<file path="src/rtl/demorgan_sweep_ctrl.sv">
// Clocked sequencer that walks a two-input De Morgan datapath through all four
// (A,B) rows, samples its six outputs after a settle interval and grades each row.
module demorgan_sweep_ctrl #(
    parameter int unsigned SETTLE_CYCLES = 1  // legal range 1..15
) (
    input  logic       clk,
    input  logic       reset,
    input  logic       start,
    output logic       a_out,
    output logic       b_out,
    input  logic       dut_nA,
    input  logic       dut_nB,
    input  logic       dut_nAandnB,
    input  logic       dut_AnandB,
    input  logic       dut_nAornB,
    input  logic       dut_AnorB,
    output logic       busy,
    output logic       done,
    output logic       pass,
    output logic [3:0] fail_mask,
    output logic       row_valid,
    output logic [1:0] row_idx,
    output logic [5:0] row_bits
);

    typedef enum logic [1:0] {
        S_IDLE   = 2'd0,
        S_SETTLE = 2'd1,
        S_SAMPLE = 2'd2,
        S_DONE   = 2'd3
    } state_t;

    localparam logic [3:0] SETTLE_LAST = 4'(SETTLE_CYCLES - 1);

    state_t     r_state;
    logic [1:0] r_idx;
    logic [3:0] r_settle_cnt;
    logic       r_a;
    logic       r_b;
    logic       r_busy;
    logic       r_done;
    logic       r_pass;
    logic [3:0] r_fail_mask;
    logic       r_row_valid;
    logic [1:0] r_row_idx;
    logic [5:0] r_row_bits;

    logic [5:0] w_sample;
    logic [5:0] w_expected;
    logic [1:0] w_idx_next;
    logic [3:0] w_fail_next;

    // Golden response of a correct De Morgan datapath for one (A,B) row.
    function automatic logic [5:0] expected_row(input logic [1:0] row);
        logic a;
        logic b;
        a = row[1];
        b = row[0];
        return {~a, ~b, ~a & ~b, ~(a & b), ~a | ~b, ~(a | b)};
    endfunction

    assign w_sample   = {dut_nA, dut_nB, dut_nAandnB, dut_AnandB, dut_nAornB, dut_AnorB};
    assign w_expected = expected_row(r_idx);
    assign w_idx_next = r_idx + 2'd1;

    always_comb begin
        w_fail_next        = r_fail_mask;
        w_fail_next[r_idx] = (w_sample != w_expected);
    end

    always_ff @(posedge clk or posedge reset) begin
        if (reset) begin
            r_state      <= S_IDLE;
            r_idx        <= 2'd0;
            r_settle_cnt <= 4'd0;
            r_a          <= 1'b0;
            r_b          <= 1'b0;
            r_busy       <= 1'b0;
            r_done       <= 1'b0;
            r_pass       <= 1'b0;
            r_fail_mask  <= 4'd0;
            r_row_valid  <= 1'b0;
            r_row_idx    <= 2'd0;
            r_row_bits   <= 6'd0;
        end else begin
            r_row_valid <= 1'b0;
            r_done      <= 1'b0;
            case (r_state)
                S_IDLE: begin
                    if (start) begin
                        r_idx        <= 2'd0;
                        r_a          <= 1'b0;
                        r_b          <= 1'b0;
                        r_settle_cnt <= 4'd0;
                        r_fail_mask  <= 4'd0;
                        r_pass       <= 1'b0;
                        r_busy       <= 1'b1;
                        r_state      <= S_SETTLE;
                    end
                end
                S_SETTLE: begin
                    r_settle_cnt <= r_settle_cnt + 4'd1;
                    if (r_settle_cnt == SETTLE_LAST) begin
                        r_state <= S_SAMPLE;
                    end
                end
                S_SAMPLE: begin
                    // Datapath outputs are only trusted on the edge leaving this state.
                    r_row_valid <= 1'b1;
                    r_row_idx   <= r_idx;
                    r_row_bits  <= w_sample;
                    r_fail_mask <= w_fail_next;
                    if (r_idx == 2'd3) begin
                        r_pass  <= (w_fail_next == 4'd0);
                        r_done  <= 1'b1;
                        r_busy  <= 1'b0;
                        r_state <= S_DONE;
                    end else begin
                        r_idx        <= w_idx_next;
                        r_a          <= w_idx_next[1];
                        r_b          <= w_idx_next[0];
                        r_settle_cnt <= 4'd0;
                        r_state      <= S_SETTLE;
                    end
                end
                S_DONE: begin
                    r_state <= S_IDLE;
                end
                default: begin
                    r_state <= S_IDLE;
                end
            endcase
        end
    end

    assign a_out     = r_a;
    assign b_out     = r_b;
    assign busy      = r_busy;
    assign done      = r_done;
    assign pass      = r_pass;
    assign fail_mask = r_fail_mask;
    assign row_valid = r_row_valid;
    assign row_idx   = r_row_idx;
    assign row_bits  = r_row_bits;

endmodule

</file>
<file path="config.mk">
export PLATFORM = asap7
export DESIGN_NAME = demorgan_sweep_ctrl
export DESIGN_NICKNAME = d
export VERILOG_FILES = /design/src/rtl/demorgan_sweep_ctrl.sv
export SDC_FILE = /design/constraint.sdc
export NUM_CORES = 1
export LEC_CHECK = 0
export ABC_AREA = 0
export BUFFER_PORTS_ARGS = -buffer_cell BUFx2_ASAP7_75t_R
export CORE_MARGIN = 2
export CORE_UTILIZATION = 25
export CORNER = WC
export CTS_CLUSTER_DIAMETER = 8
export DETAILED_ROUTE_END_ITERATION = 6
export HOLD_SLACK_MARGIN = 15.0
export PLACE_DENSITY = 0.51
export SKIP_CTS_REPAIR_TIMING = 1
export SLEW_MARGIN = 5
export SYNTH_ARGS = -nofsm -noshare
export SYNTH_HDL_FRONTEND = slang
export SYNTH_SLANG_ARGS = --single-unit
</file>
<file path="constraint.sdc">
# times in ps, capacitances in fF
create_clock -name clk -period 380 [get_ports clk]
set_input_delay 57 -clock clk [delete_from_list [all_inputs] [get_ports clk]]
set_output_delay 57 -clock clk [all_outputs]
set_load 1 [all_outputs]
</file>
== Word-level counts from Yosys, hierarchy flattened ==
Cells that the tools add are included.
Word-level totals
  flip-flop bits (word level): 26
  input port bits: 9
  output and inout bits: 18
  logic and storage cells: 71
Operators by class
  $add $sub $neg: 2
  $lt $le $gt $ge: 2
  eq/ne operators: 9
  mux-type cells: 27
  bitwise logic cells: 8
  reductions and logical operators: 11
Operator list (count)
  $pmux 4 s3: 1
  $mux 1: 10
  $mux 2: 5
  $reduce_and 3->1: 3
  $logic_not 4->1: 2
  $mux 4: 2
  $ne 2x2->1 const B: 4
  $pmux 1 s2: 4
  $pmux 2 s4: 1
  $pmux 4 s2: 1
  $eq 2x2->1 const B: 3
  $ne 6x6->1: 1
  $add 4x1->4 const B: 1
  $bwmux 4: 1
  $not 1->1: 4
  $pmux 2 s2: 1
  $reduce_and 2->1: 2
  $lt 2x3->1 const B: 1
  $reduce_bool 3->1: 1
  $add 2x1->2 const B: 1
  $and 1x1->1: 2
  $demux 1 s2: 1
  $eq 2x1->1 const B: 1
  $ge 2x1->1 const B: 1
  other kinds (4): 5

== Longest topological paths before layout ==
  depth after elaboration: 8
  mapped depth: 6
  mapped depth without buffers: 5

== Worst setup path after synthesis ==
Ideal clock, no wire load.
  path kind: flip-flop to flip-flop
  start: reg r_idx[1]
  end: reg r_pass (netlist: pass)
  setup time: 34.0 ps
  arrival: 336.5 ps
  required time: 346.0 ps
  setup slack: 9.6 ps
  stages on the path, launching flop included: 7
  path buffers: 2
  period minus slack after synthesis: 370.4 ps
  path through: DFFASRHQNx1 > BUFx12f > NOR2x1 > AND3x1 > BUFx6f > AND5x1 > AO21x2
Between the ends
  longest elaborated chain between the ends: 8
  elaborated cells on any way between the ends: 20
  classes of those cells: order compare (2); eq/ne (3); mux (5); bitwise (7); reduce/logical (3)
Ends and longest elaborated chain
  from (decl): line 36  | logic [1:0] r_idx;
  from (signal assigned): line 119  | r_idx <= w_idx_next;
  $lt 2x3->1 (not written as such) / $ge 2x1->1 (equally long branches): line 68  | w_fail_next[r_idx] = (w_sample != w_expected);
  $logic_and 1x1->1 (not written as such): line 68
  $mux 1 (not written as such): line 68
  $demux 1 s2: line 68
  $bwmux 4: line 68
  $logic_not 4->1: line 114  | r_pass <= (w_fail_next == 4'd0);
  $mux 1: line 113  | if (r_idx == 2'd3) begin
  $pmux 1 s2: line 88  | case (r_state)
  to (signal assigned): line 114
  to (decl): line 42  | logic r_pass;
Several ways; a longest one is shown, not always the timed one. The select of a mux whose other input is x is not followed.
A chain may end at the register's enable or synchronous reset.

== Final worst setup path ==
  start: reg r_b (netlist: b_out)
  end: out b_out
RTL lines
  from (decl): line 39  | logic r_b;
  from (signal assigned): line 121  | r_b <= w_idx_next[0];
  to (decl): line 10  | output logic b_out,
No word-level cell between the ends.

==> impl_metrics.ini <==
[status]
status = finished clean

[setup_path]
rr_worst_depth = 5
crit_type = reg2out
r2r-start = r_idx[1]
cp-end-kind = output pin
regToRegSetupSlack_ps = 33
crit_fanout = 9
start_kind = flip-flop
timing.rr.end = pass
required_ps = 323
critical_path_arrival_ps = 294

[yosys]
netlist.area_leader.share_pct = 46.8
ys_seq_area_share_pct = 46.8
synth_seq_cells = 24
yosysTopAreaCell = DFFASRHQNx1
synthTopCellsByArea = DFFASRHQNx1, OA21x2, INVx1
synth.distinct_cells = 30
syn_avg_cell_area_um2 = 0.141
syn_inst = 138
yosys_warnings = 1
synth_area_um2 = 19.5

[global_route]
grt_pass1_wl_um = 613
grt-ovfl-total = 0
grtUsageTotal_pct = 2.91
grt_max_degree = 25
grt_pass1_vias = 1206

[sta]
setup_tns_ps = 0
timing.final.crit_period_ps = 351
hold_viol = 0
rsz0062_at_grt = no
slew-limit-headroom_pct = 49.9
setup_violations = 0
post-route-period-util_pct = 92.4
fmax_mhz = 2850
fin_ws_ps = 28.9
tightestPinTransition_ps = 160
clock_skew_ps = 7.48
drv_slew = 0

[pwr]
p_per_area_nw_per_um2 = 12000
p_leak_uw = 0.224
ir_drop_uv = 2680

[placement]
place_congestion = 0.535
dp_hpwl_um = 305
portBuffers = 26
dpl_worst_slack_ps = 38.0

[floorplan]
row_count = 32
die_area_um2 = 164
start_util_pct = 25.7
io_pins = 27
core-area_um2 = 75.6
fp.dieH_um = 12.8
die_x_um = 12.8

[hold_path]
min_from = start
hp-class = in2reg
min_to = r_settle_cnt[0]
min_path_cells = 3

[routing]
drc = 0
wl_m2_um = 173
drt_iter0_drc = 32
wire_per_inst_um = 1.54
totalWireLength_um = 385
first_pass_iters = 2
vias = 1328
wl_m4_um = 26
antenna_left = 0
viasPerCell = 5.31
m3_length_um = 171

[finish]
final_common_cell = BUFx2
diodes = 0
nNetsFinal = 197
final_cell_mix = BUFx2, INVx1, DFFASRHQNx1, TIEHIx1, OA21x2
area_delta_synth_final_pct = 22.8
layout.filler_cells = 371
drive_gt1_share_pct = 33.9
post-route-util_pct = 31.6

[cts]
cts_root_buf = BUFx2
cts_buffers = 3
clkLatencyLatePin_ps = 72
cts.path.max_buffers = 2
htreeDepth = 1
cts_num_sinks = 24
clk_pin_slew_ps = 61
cts_tree = built

[run]
drv_cap = 0
worst max path at each step:
| stage | start | endpoint | slack (ps) | cells after the start |
|---|---|---|---|---|
| 2_1_floorplan | r_idx[1] | pass | 10 | 6 |
| 3_3_place_gp | r_idx[1] | pass | 35 | 5 |
| 3_5_place_dp | r_idx[1] | pass | 38 | 5 |
| 4_1_cts | b_out | b_out | 25 | 3 |
| 5_1_grt | b_out | b_out | 15 | 3 |
| 6_report | b_out | b_out | 29 | 3 |
cell usage after synthesis (all sizes together):
cell	count
OR3	11
DFFASRHQN	24
AO32	4
TIEHI	1
OR5	1
AND5	1
OR2	4
OA21	13
NAND2	9
BUF	11
OAI21	7
AND2	4
NOR2	2
OR4	2
AND4	1
AO31	2
XOR2	1
AO21	8
NOR3	1
INV	26
AOI22	1
AND3	3
OAI22	1
power by group:
group	internal [µW]	switching, µW
clock	6.42	16.6
combinational	80.2	80.9
sequential	87.2	15.8
per-layer routing:
| metal | GRT usage [%] | vias to the layer above | part of all wire [%] |
|---|---|---|---|
| M1 | - | 523 | - |
| M6 | 0 | 0 | 0 |
| M4 | 1.57 | 17 | 6.8 |
| M2 | 6.95 | 742 | 45 |
| M7 | 0 | - | 0 |
| M3 | 4.99 | 46 | 44 |
| M5 | 0.792 | 0 | 3.6 |
final cells by class:
type                            count  area, µm²  area share [%]
Clock buffer                        3      0.219           0.916
Inverter                           26       1.31            5.49
Sequential cell                    24       9.10            38.1
Tie cell                           24       1.05            4.40
Multi-Input combinational cell     76       7.83            32.8
Timing Repair Buffer               33       2.51            10.5
Tap cell                           64       1.87            7.81
stage by stage:
step	cells	hold slack (ps)	area (µm²)	power, µW
final	250	31.3	23.9	287
after global routing	250	26.9	23.9	304
after CTS	250	28.5	23.9	292
after detailed placement	247	83.7	23.7	269
after global placement	247	82.1	23.7	269
after floorplan	161	79.2	20.5	244
critical path, cell delays in order, from the launching register on:
cell	delay, ps
DFFASRHQNx1	115
BUFx3	55
INVx6	20
BUFx2	30
registers in the layout, summed over array words and instances (netlist names):
signal	cells
row_valid	1
pass	1
row_bits	6
row_idx	2
busy	1
r_settle_cnt	4
fail_mask	4
b_out	1
r_state	2
r_idx	1
done	1
kinds of logic (layout without fill, tap and decap cells):
family                    Yosys count  count (layout)  synth area share (%)
AOI/OAI and AO/OA                  36              36                  21.0
DFF                                24              24                  46.8
and+or+nand+nor                    39              39                  18.4
xor gates and xnor gates            1               1                 0.825
other                               1              24                 0.225
buffers and inverters              37              62                  12.7
Note: power is estimated with default switching activity, not from simulation.
